## config.mk

```make
export PLATFORM = asap7
export DESIGN_NAME = instruction_fetch_flat
export DESIGN_NICKNAME = d
export VERILOG_FILES = /design/src/rtl/instruction_fetch_if.sv /design/src/rtl/instruction_fetch.sv /design/src/flat_wrapper.sv
export SDC_FILE = /design/constraint.sdc
export NUM_CORES = 1
export LEC_CHECK = 0
export ABC_AREA = 0
export BUFFER_PORTS_ARGS = -buffer_cell BUFx4_ASAP7_75t_R
export CAP_MARGIN = 30
export CORE_ASPECT_RATIO = 0.5
export CORE_MARGIN = 2
export CORE_UTILIZATION = 40
export CORNER = TC
export CTS_CLUSTER_SIZE = 24
export DETAILED_ROUTE_END_ITERATION = 8
export GPL_TIMING_DRIVEN = 0
export PLACE_DENSITY = 0.66
export SLEW_MARGIN = 20
export SYNTH_ARGS = -nofsm -noshare
export SYNTH_HDL_FRONTEND = slang
export SYNTH_SLANG_ARGS = --single-unit
```

## constraint.sdc

```tcl
# times in ps, capacitances in fF
create_clock -name clk -period 570 [get_ports clk]
set_input_delay 57 -clock clk [delete_from_list [all_inputs] [get_ports clk]]
set_output_delay 57 -clock clk [all_outputs]
set_load 10 [all_outputs]
```

## src/rtl/instruction_fetch_if.sv

```systemverilog
// Memory read port and instruction handshake between instruction_fetch (master)
// and the memory / control unit on the other side (slave).
interface instruction_fetch_if;
    logic        mem_rd;
    logic [15:0] mem_addr;
    logic [7:0]  mem_rdata;
    logic        instr_valid;
    logic        instr_ready;
    logic [7:0]  instr_opcode;
    logic [15:0] instr_operand;
    logic [1:0]  instr_len;
    logic [15:0] instr_pc;
    logic [15:0] instr_next_pc;
    logic        instr_illegal;

    modport master (
        output mem_rd,
        output mem_addr,
        input  mem_rdata,
        output instr_valid,
        input  instr_ready,
        output instr_opcode,
        output instr_operand,
        output instr_len,
        output instr_pc,
        output instr_next_pc,
        output instr_illegal
    );

    modport slave (
        input  mem_rd,
        input  mem_addr,
        output mem_rdata,
        input  instr_valid,
        output instr_ready,
        input  instr_opcode,
        input  instr_operand,
        input  instr_len,
        input  instr_pc,
        input  instr_next_pc,
        input  instr_illegal
    );
endinterface

```

## src/rtl/instruction_fetch.sv

```systemverilog
// Instruction fetch unit: reads opcode and 0-2 operand bytes from memory and presents
// the complete instruction to the control unit on a valid/ready handshake.
module instruction_fetch #(
    parameter logic [15:0] RESET_PC = 16'h0200
) (
    input  logic                       clk,
    input  logic                       reset,
    instruction_fetch_if.master        bus,
    input  logic                       pc_load,
    input  logic [15:0]                pc_new
);

    typedef enum logic [2:0] {
        StFetchOp,
        StLatchOp,
        StFetchLo,
        StLatchLo,
        StFetchHi,
        StLatchHi,
        StValid
    } state_e;

    state_e      state_q, state_d;
    logic [15:0] pc_q, pc_d;
    logic [7:0]  opcode_q, opcode_d;
    logic [7:0]  lo_q, lo_d;
    logic [7:0]  hi_q, hi_d;

    // Returns {illegal, len}.
    function automatic logic [2:0] decode(input logic [7:0] op);
        logic [2:0] res;
        if (op[1:0] == 2'b01) begin
            unique case (op[4:2])
                3'b011, 3'b110, 3'b111: res = {1'b0, 2'd3};
                default:                res = {1'b0, 2'd2};
            endcase
        end else if (op[4:0] == 5'b10010) begin
            res = {1'b0, 2'd2};
        end else begin
            res = {1'b1, 2'd1};
        end
        return res;
    endfunction

    logic [2:0]  dec_cur;
    logic [2:0]  dec_rdata;
    logic [1:0]  cur_len;
    logic [15:0] next_pc;

    assign dec_cur   = decode(opcode_q);
    assign dec_rdata = decode(bus.mem_rdata);
    assign cur_len   = dec_cur[1:0];
    assign next_pc   = pc_q + {14'b0, cur_len};

    always_ff @(posedge clk or negedge reset) begin
        if (!reset) begin
            state_q  <= StFetchOp;
            pc_q     <= RESET_PC;
            opcode_q <= 8'h00;
            lo_q     <= 8'h00;
            hi_q     <= 8'h00;
        end else begin
            state_q  <= state_d;
            pc_q     <= pc_d;
            opcode_q <= opcode_d;
            lo_q     <= lo_d;
            hi_q     <= hi_d;
        end
    end

    always_comb begin
        state_d  = state_q;
        pc_d     = pc_q;
        opcode_d = opcode_q;
        lo_d     = lo_q;
        hi_d     = hi_q;
        unique case (state_q)
            StFetchOp: begin
                opcode_d = 8'h00;
                lo_d     = 8'h00;
                hi_d     = 8'h00;
                state_d  = StLatchOp;
            end
            StLatchOp: begin
                opcode_d = bus.mem_rdata;
                state_d  = (dec_rdata[1:0] >= 2'd2) ? StFetchLo : StValid;
            end
            StFetchLo: state_d = StLatchLo;
            StLatchLo: begin
                lo_d    = bus.mem_rdata;
                state_d = (cur_len == 2'd3) ? StFetchHi : StValid;
            end
            StFetchHi: state_d = StLatchHi;
            StLatchHi: begin
                hi_d    = bus.mem_rdata;
                state_d = StValid;
            end
            StValid: begin
                if (bus.instr_ready) begin
                    pc_d    = next_pc;
                    state_d = StFetchOp;
                end
            end
            default: state_d = StFetchOp;
        endcase
        // A redirect overrides everything, including an accept and any byte in flight.
        if (pc_load) begin
            pc_d     = pc_new;
            state_d  = StFetchOp;
            opcode_d = opcode_q;
            lo_d     = lo_q;
            hi_d     = hi_q;
        end
    end

    // Gated by reset so the strobe is quiet while held in reset yet fires the first clock after.
    always_comb begin
        bus.mem_rd   = 1'b0;
        bus.mem_addr = 16'h0000;
        if (reset) begin
            unique case (state_q)
                StFetchOp: begin
                    bus.mem_rd   = 1'b1;
                    bus.mem_addr = pc_q;
                end
                StFetchLo: begin
                    bus.mem_rd   = 1'b1;
                    bus.mem_addr = pc_q + 16'd1;
                end
                StFetchHi: begin
                    bus.mem_rd   = 1'b1;
                    bus.mem_addr = pc_q + 16'd2;
                end
                default: ;
            endcase
        end
    end

    always_comb begin
        bus.instr_valid   = 1'b0;
        bus.instr_opcode  = 8'h00;
        bus.instr_operand = 16'h0000;
        bus.instr_len     = 2'd0;
        bus.instr_pc      = 16'h0000;
        bus.instr_next_pc = 16'h0000;
        bus.instr_illegal = 1'b0;
        if (state_q == StValid) begin
            bus.instr_valid   = 1'b1;
            bus.instr_opcode  = opcode_q;
            bus.instr_operand = {hi_q, lo_q};
            bus.instr_len     = cur_len;
            bus.instr_pc      = pc_q;
            bus.instr_next_pc = next_pc;
            bus.instr_illegal = dec_cur[2];
        end
    end

endmodule

```

## src/flat_wrapper.sv

```systemverilog
// flat-port wrapper written by rule: the top's interface ports become plain ports
module instruction_fetch_flat 
#(
    parameter logic [15:0] RESET_PC = 16'h0200
)
  (clk, reset, pc_load, pc_new, bus_mem_rd, bus_mem_addr, bus_mem_rdata, bus_instr_valid, bus_instr_ready, bus_instr_opcode, bus_instr_operand, bus_instr_len, bus_instr_pc, bus_instr_next_pc, bus_instr_illegal);
  instruction_fetch_if bus_i ();
  input  logic clk;
  input  logic reset;
  input  logic pc_load;
  input  logic [15:0] pc_new;
  output wire logic [$bits(bus_i.mem_rd)-1:0] bus_mem_rd;
  output wire logic [$bits(bus_i.mem_addr)-1:0] bus_mem_addr;
  input wire logic [$bits(bus_i.mem_rdata)-1:0] bus_mem_rdata;
  output wire logic [$bits(bus_i.instr_valid)-1:0] bus_instr_valid;
  input wire logic [$bits(bus_i.instr_ready)-1:0] bus_instr_ready;
  output wire logic [$bits(bus_i.instr_opcode)-1:0] bus_instr_opcode;
  output wire logic [$bits(bus_i.instr_operand)-1:0] bus_instr_operand;
  output wire logic [$bits(bus_i.instr_len)-1:0] bus_instr_len;
  output wire logic [$bits(bus_i.instr_pc)-1:0] bus_instr_pc;
  output wire logic [$bits(bus_i.instr_next_pc)-1:0] bus_instr_next_pc;
  output wire logic [$bits(bus_i.instr_illegal)-1:0] bus_instr_illegal;
  assign bus_mem_rd = bus_i.mem_rd;
  assign bus_mem_addr = bus_i.mem_addr;
  assign bus_i.mem_rdata = bus_mem_rdata;
  assign bus_instr_valid = bus_i.instr_valid;
  assign bus_i.instr_ready = bus_instr_ready;
  assign bus_instr_opcode = bus_i.instr_opcode;
  assign bus_instr_operand = bus_i.instr_operand;
  assign bus_instr_len = bus_i.instr_len;
  assign bus_instr_pc = bus_i.instr_pc;
  assign bus_instr_next_pc = bus_i.instr_next_pc;
  assign bus_instr_illegal = bus_i.instr_illegal;
  instruction_fetch #(.RESET_PC(RESET_PC)) u_core (.clk(clk), .reset(reset), .bus(bus_i), .pc_load(pc_load), .pc_new(pc_new));
endmodule
```

==> results.json, run 1 <==
{
  "status": "complete, no violations",
  "cp-end-kind": "primary output",
  "cp_num_buf_inv": 6,
  "maxSlewHeadroom": 0.513,
  "powerDensity_mw_per_mm2": 4230,
  "required_ps": 513,
  "final_util": 0.531,
  "firstDrtPassIters": 4,
  "die_area_um2": 255,
  "htree_levels": 2,
  "syn_to_final_growth_pct": 28.4,
  "gp_congestion": 0.577,
  "dp_hpwl_um": 1270,
  "pin_count": 105,
  "timing.final.crit_share": 0.973,
  "crit_path_max_incr_delay_ps": 68,
  "die_h_um": 12.3,
  "cts_buffer_depth": 2,
  "core_um2": 134,
  "grt_pass1_wl_um": 2510,
  "ys.flop_type": "DFFASRHQNx1",
  "rows": 30,
  "cts_buffers": 5,
  "detail-route-antenna-nets": 0,
  "tritoncts": "built",
  "clock_latency_ps": 58,
  "layout_min_cycle_time_ps": 554,
  "crit_path_max_fanout": 8,
  "avgSynthCellArea_um2": 0.123,
  "synth_top_area_frac": 0.294,
  "synthArstFlopShare": 1.00,
  "hold_class": "in2async",
  "slowest_stage": "DFFASRHQNx1",
  "layout.nets": 637,
  "synth.area.top_cells": "DFFASRHQNx1 (29%), AND2x2 (7.7%), NOR2x1 (5.0%)",
  "fin_tns_setup_ps": 0,
  "drive_gt1_frac": 0.455,
  "seq_area_frac_synth": 0.294,
  "peakVddDrop_uv": 1780,
  "die_w_um": 20.7,
  "start_kind": "flip-flop",
  "initial_core_util": 0.413,
  "vias_per_cell": 7.43,
  "p_leak_nw": 64.1,
  "path_class": "reg2out",
  "ys.warnings.count": 1,
  "finalPower_mw": 0.301,
  "grt_pass1_vias": 4552,
  "drv_cap": 0,
  "fill_cells": 774,
  "fin_area_um2": 71.3,
  "hold_violations": 0,
  "root_buffer": "BUFx4",
  "wire_per_inst_um": 2.45,
  "drtIter0Drc": 146,
  "drt-total-wl_um": 1640,
  "diodes": 0,
  "maxSlewViolCount": 0,
  "yosysUniqueCellTypes": 42,
  "grt_max_degree": 50,
  "cts_hold_buf": 0,
  "crit_chain": "INVx2, AND5x1, OR2x2, BUFx2, FAx1, OR5x1, BUFx6f, OR3x1, BUFx6f, OR3x1, BUFx3, AND3x1, BUFx4",
  "drcViolationCount": 0,
  "setup_viol": 0,
  "synth_top_area_cell": "DFFASRHQNx1",
  "synth-seq-cells": 43,
  "grt_usage": 0.0762,
  "clk_pin_slew_worst_paths_ps": 28,
  "grt-ovfl-total": 0,
  "placement.io_buffers": 103,
  "timing.fmax_mhz": 1800,
  "path_delay_family": "simple AND/OR/NAND/NOR gates",
  "syn_inst": 451,
  "syn_area_um2": 55.5,
  "vias": 4972,
  "worst_ep_arrival_time_ps": 497,
  "worst_slew_pin_slew_ps": 156,
  "rsz0062_at_grt": "false",
  "clkSinkCount": 43,
  "skew_ps": 3.82,
  "placed_area_um2": 69.6
}
-- kinds of logic after synthesis --
kind of cell	count (synthesis)	synth area share
AOI/OAI and AO/OA	122	0.263
xor gates and xnor gates	13	0.0381
adders and majority gates	1	0.00368
buffers and inverters	85	0.0969
DFF	43	0.294
other	1	0.000788
and+or+nand+nor	186	0.304
-- what timing repair did --
item / 4_1_cts / 5_1_grt
gates resized for setup: 0 / 3
endpoints found under the setup margin: 4 / 1
setup buffers: 3 / 2
pin swaps: 2 / 3
hold endpoints to repair: 0 / 0
-- area by class of cell --
type	instances	area [µm²]	share of cell area
timing repair buffer	108	11.0	0.154
buffer	46	3.67	0.0515
multi-input combinational	322	33.8	0.474
clock buffer	7	0.889	0.0125
tap	60	1.75	0.0245
sequential	43	16.3	0.229
clock inverter	1	0.321	0.00450
inverter	39	1.74	0.0243
tie	43	1.88	0.0264
-- state kept, by name (all words and copies together), names as in the netlist --
register	flops
u_core.hi_q	8
u_core.lo_q	8
u_core.opcode_q	8
u_core.pc_q	16
u_core.state_q	3
-- per-layer routing --
layer,vias up,wire [µm],global-route usage
M6,0,0,0
M1,1832,-,-
M2,2745,634,0.178
M4,70,170,0.0252
M7,-,0,0
M3,325,761,0.148
M5,0,70,0.0194
-- stage by stage --
step | cells | hold WS [ps] | setup slack [ps]
after floorplan | 493 | 30.3 | 75.4
after global placement | 656 | 56.9 | 39.6
after detailed placement | 656 | 57.6 | 37.5
after CTS | 667 | 17.4 | 1.31
after global routing | 669 | 10.5 | 0.424
final | 669 | 8.43 | 15.7
-- worst paths after layout --
kind | startpoint | endpoint | slack [ps] | depth (start not counted)
max | u_core.opcode_q[4]$_DFFE_PN0P_ | bus_instr_next_pc[12] | 16 | 13
max reg2reg | u_core.opcode_q[4]$_DFFE_PN0P_ | u_core.pc_q[13]$_DFFE_PN0P_ | 131 | 13
min in group clk | pc_new[2] | u_core.pc_q[2]$_DFFE_PN0P_ | 21 | 3
min | reset | u_core.pc_q[15]$_DFFE_PN0P_ | 8 | 1
max in group asynchronous | reset | u_core.pc_q[9]$_DFFE_PN1P_ | 503 | 1
min reg2reg | u_core.hi_q[3]$_DFFE_PN0P_ | u_core.hi_q[3]$_DFFE_PN0P_ | 57 | 1
-- cell usage in the layout (no fill, tap or decap), types with 4 or more instances in the layout --
master,netlist,final
AND2x2,49,49
AND3x1,19,19
AND5x1,4,4
AO21x1,22,22
AO22x1,10,10
AOI22x1,10,10
BUFx2,38,38
BUFx3,4,9
BUFx4,0,107
DFFASRHQNx1,43,43
INVx1,39,37
NAND2x1,17,17
NOR2x1,32,32
OA211x2,9,9
OA21x2,25,25
OAI21x1,14,14
OAI22x1,16,16
OR2x2,10,10
OR3x1,31,31
OR4x1,12,12
OR5x1,5,5
TIEHIx1,1,43
XNOR2x2,6,6
XOR2x2,5,5
-- Yosys cell counts, types with 3 or more instances --
cell,n
AND2x2,49
AND3x1,19
AND4x1,3
AND5x1,4
AO21x1,22
AO22x1,10
AOI21x1,3
AOI22x1,10
BUFx2,38
BUFx3,4
BUFx6f,3
DFFASRHQNx1,43
INVx1,39
NAND2x1,17
NOR2x1,32
OA211x2,9
OA21x2,25
OAI21x1,14
OAI22x1,16
OR2x2,10
OR3x1,31
OR4x1,12
OR5x1,5
XNOR2x2,6
XOR2x2,5
-- power by group --
part	internal, mW	leakage (nW)	switching (mW)	total, mW
Sequential	0.0863	6.97	0.0122	0.0985
Combinational	0.0576	55.8	0.0814	0.139
Clock	0.0305	1.28	0.0334	0.0639
(Power assumes the default switching activity.)
==> run 2, diff against run 1 <==
--- a/config.mk
+++ b/config.mk
@@ -5,7 +5,7 @@
 export SDC_FILE = /design/constraint.sdc
 export NUM_CORES = 1
 export LEC_CHECK = 0
-export ABC_AREA = 0
+export ABC_AREA = 1
 export BUFFER_PORTS_ARGS = -buffer_cell BUFx4_ASAP7_75t_R
 export CAP_MARGIN = 30
 export CORE_ASPECT_RATIO = 0.5
@@ -15,7 +15,8 @@
 export CTS_CLUSTER_SIZE = 24
 export DETAILED_ROUTE_END_ITERATION = 8
 export GPL_TIMING_DRIVEN = 0
-export PLACE_DENSITY = 0.66
+export PLACE_DENSITY = 0.65
+export SKIP_CTS_REPAIR_TIMING = 1
 export SLEW_MARGIN = 20
 export SYNTH_ARGS = -nofsm -noshare
 export SYNTH_HDL_FRONTEND = slang
==> results.json, run 2 <==
{
  "top_register": "u_core.pc_q",
  "fin_area_um2": 74.0,
  "placed_area_um2": 73.2,
  "seq_area_frac_synth": 0.277,
  "synth-seq-cells": 43,
  "cts_buffers": 5,
  "cp-end-kind": "primary output",
  "rrSetupSlack_ps": 180,
  "pwr-share-seq": 0.280,
  "synth.area.top_cells": "DFFASRHQNx1 (28%), AND2x2 (9.3%), OAI21x1 (7.5%)",
  "timing.final.crit_share": 0.910,
  "maxSlewViolCount": 0,
  "ys.flop_type": "DFFASRHQNx1",
  "diodes": 0,
  "core_um2": 143,
  "drv_cap": 0,
  "dp_hpwl_um": 1290,
  "setup_viol": 0,
  "syn_to_final_growth_pct": 25.6,
  "synth_top_area_cell": "DFFASRHQNx1",
  "final_util": 0.518,
  "p_sw_mw": 0.140,
  "die_w_um": 21.2,
  "final_common_cell": "BUFx4",
  "grt_pass1_vias": 4374,
  "vias": 4753,
  "htree_levels": 2,
  "gp_congestion": 0.558,
  "initial_core_util": 0.413,
  "cts_buffer_depth": 2,
  "syn_area_um2": 58.9,
  "slowest_stage": "DFFASRHQNx1",
  "clock_latency_ps": 59,
  "rr_startpoint": "u_core.opcode_q[1]$_DFFE_PN0P_",
  "root_buffer": "BUFx4",
  "avgSynthCellArea_um2": 0.125,
  "hold_class": "in2async",
  "p_leak_nw": 65.7,
  "synth_top_area_frac": 0.277,
  "internal_power_mw": 0.161,
  "yosysUniqueCellTypes": 39,
  "grt_pass1_wl_um": 2410,
  "drtIter0Drc": 59,
  "rsz0062_at_grt": "false",
  "worst_slew_pin_slew_ps": 136,
  "p_clk_frac": 0.186,
  "final_cell_mix": "BUFx4 (109), AND2x2 (63), INVx1 (58)",
  "skew_ps": 5.18,
  "switching_share": 0.465,
  "crit_path_max_fanout": 7,
  "start_kind": "flip-flop",
  "fin_tns_setup_ps": 0,
  "layout.nets": 654,
  "p_comb_frac": 0.534,
  "yosysMostFrequentCell": "AND2x2",
  "startpoint": "u_core.opcode_q[1]$_DFFE_PN0P_",
  "crit_chain": "INVx1, NOR2x1, AOI21x1, INVx1, FAx1, NOR2x2, AND3x4, NAND2x2, AND2x2, OA21x2, BUFx4",
  "r2r_cells": 11,
  "drt-total-wl_um": 1580,
  "hold_violations": 0,
  "timing.fmax_mhz": 1930,
  "synth.top_cells.by_count": "AND2x2 (63), INVx1 (58), DFFASRHQNx1 (43)",
  "drcViolationCount": 0,
  "peakVddDrop_uv": 1300,
  "clk_pin_slew_worst_paths_ps": 27,
  "cp_num_buf_inv": 3,
  "die_h_um": 12.6,
  "finalPower_mw": 0.301,
  "crit_path_max_incr_delay_ps": 67,
  "syn_inst": 472,
  "vias_per_cell": 6.92,
  "die_area_um2": 266,
  "powerDensity_mw_per_mm2": 4060,
  "r2r_end": "u_core.pc_q[11]$_DFFE_PN0P_",
  "required_ps": 513,
  "worst_ep_arrival_time_ps": 462,
  "path_delay_family": "simple AND/OR/NAND/NOR gates",
  "tritoncts": "built",
  "path_class": "reg2out",
  "grt-ovfl-total": 0,
  "wire_per_inst_um": 2.30,
  "fin_ws_ps": 51.4,
  "status": "complete, no violations",
  "grt_usage": 0.0702,
  "synthArstFlopShare": 1.00,
  "layout_min_cycle_time_ps": 519,
  "rows": 31,
  "post-place-ws_ps": 117,
  "grt_max_degree": 45,
  "detail-route-antenna-nets": 0,
  "firstDrtPassIters": 2,
  "drive_gt1_frac": 0.443,
  "ys.warnings.count": 1,
  "clkSinkCount": 43,
  "maxSlewHeadroom": 0.576,
  "pin_count": 105,
  "placement.io_buffers": 104,
  "largest_reg_flops": 16,
  "cpMostUsedCell": "INVx1"
}
==> run 2: layer usage <==
metal	track usage	vias up	routed length, µm
M7	0	-	0
M6	0	0	0
M5	0.0213	0	74
M4	0.0255	69	132
M3	0.134	267	723
M2	0.161	2634	653
M1	-	1783	-
==> run 2: worst max-delay path by stage <==
stage	endpoint	slack, ps	depth (start not counted)
2_1_floorplan	bus_instr_next_pc[6]	155	11
3_3_place_gp	bus_instr_next_pc[11]	117	12
3_5_place_dp	bus_instr_next_pc[11]	117	12
4_1_cts	bus_instr_next_pc[11]	49	12
5_1_grt	bus_instr_next_pc[11]	31	12
6_report	bus_instr_next_pc[11]	51	11
==> run 2: layout make-up <==
| class | count | area [µm²] |
|---|---|---|
| Tie cell | 43 | 1.88 |
| Inverter | 69 | 3.25 |
| Buffer | 27 | 2.81 |
| Clock inverter | 1 | 0.102 |
| Fill cell | 806 | 68.8 |
| Timing Repair Buffer | 104 | 10.6 |
| Sequential cell | 43 | 16.3 |
| Tap cell | 62 | 1.81 |
| Clock buffer | 6 | 0.714 |
| Multi-Input combinational cell | 332 | 36.5 |
==> run 2: power by group through the flow <==
stage	clock, mW	sequential (mW)	combinational, mW
floorplan	0	0.0852	0.130
global placement	0	0.0860	0.161
detailed placement	0	0.0862	0.161
CTS	0.0560	0.0842	0.161
global route	0.0584	0.0847	0.168
finish	0.0560	0.0842	0.161
==> run 2: through the flow <==
step,cells,hold WS (ps)
finish,687,8.50
global route,687,10.4
CTS,687,14.8
detailed placement,680,67.6
global placement,680,67.5
floorplan,514,30.3
==> run 2: cells by family (layout without fill, tap and decap cells) <==
group           after synthesis  in the layout  share of synthesized area
compound gates              132            132                      0.269
xor+xnor                     10             10                     0.0277
fa+ha+maj                     1              1                    0.00346
buf+inv                      96            207                      0.103
flops                        43             43                      0.277
other cells                   1             43                   0.000742
simple gates                189            189                      0.319
==> run 3, diff against run 2 <==
--- a/config.mk
+++ b/config.mk
@@ -5,7 +5,6 @@
 export SDC_FILE = /design/constraint.sdc
 export NUM_CORES = 1
 export LEC_CHECK = 0
-export ABC_AREA = 1
 export BUFFER_PORTS_ARGS = -buffer_cell BUFx4_ASAP7_75t_R
 export CAP_MARGIN = 30
 export CORE_ASPECT_RATIO = 0.5
@@ -15,7 +14,7 @@
 export CTS_CLUSTER_SIZE = 24
 export DETAILED_ROUTE_END_ITERATION = 8
 export GPL_TIMING_DRIVEN = 0
-export PLACE_DENSITY = 0.65
+export PLACE_DENSITY = 0.66
 export SKIP_CTS_REPAIR_TIMING = 1
 export SLEW_MARGIN = 20
 export SYNTH_ARGS = -nofsm -noshare
==> results.json, run 3 (same netlist as run 1, synthesis figures left out) <==
{
  "die_w_um": 20.7,
  "clock_latency_ps": 59,
  "drt-total-wl_um": 1640,
  "drv_cap": 0,
  "status": "complete, no violations",
  "syn_to_final_growth_pct": 30.3,
  "drive_gt1_frac": 0.463,
  "p_comb_frac": 0.464,
  "grt_pass1_wl_um": 2500,
  "vias": 5046,
  "p_sw_mw": 0.127,
  "layout.nets": 648,
  "skew_ps": 4.10,
  "vias_per_cell": 7.42,
  "largest_reg_flops": 16,
  "firstDrtPassIters": 4,
  "cp-end-kind": "primary output",
  "wire_per_inst_um": 2.42,
  "crit_path_max_incr_delay_ps": 69,
  "hold_class": "in2async",
  "cpMostUsedCell": "BUFx6f",
  "switching_share": 0.420,
  "die_area_um2": 255,
  "crit_chain": "AND2x2, OR4x1, OA21x2, NOR2x1, FAx1, OR5x1, BUFx6f, OR3x1, BUFx6f, OR3x1, NAND2x1, AND3x2, BUFx6f",
  "peakVddDrop_uv": 1780,
  "drtIter0Drc": 115,
  "p_clk_frac": 0.211,
  "maxSlewViolCount": 0,
  "cts_buffer_depth": 2,
  "final_util": 0.539,
  "fin_tns_setup_ps": 0,
  "cts_buffers": 5,
  "diodes": 0,
  "fin_area_um2": 72.3,
  "rsz0062_at_grt": "true",
  "final_cell_mix": "BUFx4 (106), AND2x2 (49), DFFASRHQNx1 (43), TIEHIx1 (43), INVx1 (39)",
  "cp_num_buf_inv": 3,
  "timing.final.crit_share": 0.991,
  "clkSinkCount": 43,
  "required_ps": 513,
  "powerDensity_mw_per_mm2": 4180,
  "worst_slew_pin_slew_ps": 154,
  "rows": 30,
  "fill_cells": 772,
  "grt_usage": 0.0760,
  "timing.fmax_mhz": 1770,
  "core_um2": 134,
  "finalPower_mw": 0.302,
  "grt-ovfl-total": 0,
  "layout_min_cycle_time_ps": 565,
  "placed_area_um2": 69.6,
  "internal_power_mw": 0.175,
  "placement.io_buffers": 103,
  "gp_congestion": 0.577,
  "path_class": "reg2out",
  "tritoncts": "built",
  "pwr-share-seq": 0.326,
  "start_kind": "flip-flop",
  "clk_pin_slew_worst_paths_ps": 28,
  "grt_pass1_vias": 4534,
  "hold_violations": 0,
  "top_register": "u_core.pc_q",
  "drcViolationCount": 0,
  "crit_path_max_fanout": 6,
  "p_leak_nw": 66.5,
  "final_common_cell": "BUFx4",
  "slowest_stage": "DFFASRHQNx1",
  "initial_core_util": 0.413,
  "die_h_um": 12.3,
  "grt_max_degree": 50,
  "setup_viol": 0,
  "htree_levels": 2,
  "dp_hpwl_um": 1270,
  "pin_count": 105,
  "worst_ep_arrival_time_ps": 508,
  "maxSlewHeadroom": 0.517,
  "root_buffer": "BUFx4",
  "detail-route-antenna-nets": 0,
  "path_delay_family": "simple AND/OR/NAND/NOR gates"
}
## run 3: changes by cell type in the layout (fill, tap and decap cells not counted), moves of 12 or more
cell	delta
BUFx3	+13
AO22x2	-15
OR4x1	+12
OR3x1	+17
AOI21x1	-28
AO21x1	+13
BUFx2	+27
OAI22x1	+13
AND2x2	-14
INVx1	-19
OAI21x1	-24
## run 3: power by group through the flow
stage / clock [mW] / sequential, mW / combinational (mW)
2_1_floorplan: 0 / 0.0991 / 0.110
3_3_place_gp: 0 / 0.100 / 0.136
3_5_place_dp: 0 / 0.101 / 0.137
4_1_cts: 0.0641 / 0.0985 / 0.137
5_1_grt: 0.0670 / 0.0995 / 0.146
6_report: 0.0637 / 0.0984 / 0.140
## run 3: final timing paths
path | slack, ps | end | depth (start not counted) | startpoint
setup / recovery | 5 | bus_instr_next_pc[13] | 13 | u_core.opcode_q[2]$_DFFE_PN0P_
hold / removal | 8 | u_core.pc_q[15]$_DFFE_PN0P_ | 1 | reset
setup reg to reg | 118 | u_core.pc_q[13]$_DFFE_PN0P_ | 13 | u_core.opcode_q[2]$_DFFE_PN0P_
hold reg to reg | 57 | u_core.hi_q[3]$_DFFE_PN0P_ | 1 | u_core.hi_q[3]$_DFFE_PN0P_
max in group asynchronous | 502 | u_core.pc_q[9]$_DFFE_PN1P_ | 1 | reset
min in group clk | 20 | u_core.pc_q[2]$_DFFE_PN0P_ | 3 | pc_new[2]
## run 3: metal layers
layer,global-route usage,vias to the layer above,wire length [µm]
M3,0.148,325,763
M4,0.0252,71,180
M5,0.0194,0,70
M1,-,1855,-
M6,0,0,0
M7,0,-,0
M2,0.176,2795,628
## run 3: final cells by class
cell class	instances	area [µm²]	area share
plain buffers	46	3.67	0.0508
flip-flops and latches	43	16.3	0.225
well taps	60	1.75	0.0242
clock buffers	7	0.889	0.0123
repair buffers	119	12.0	0.166
multi-input cells	322	33.8	0.467
clock inverters	1	0.321	0.00443
tie cells	43	1.88	0.0260
inverters	39	1.71	0.0236
## run 3: metrics by stage
step           worst slack, ps  cells  hold WS (ps)
2_1_floorplan             75.4    493          30.3
3_3_place_gp              39.6    656          56.9
3_5_place_dp              37.5    656          57.6
4_1_cts                  -30.7    664          17.4
5_1_grt                  -11.4    680          12.3
6_report                  4.92    680          8.40
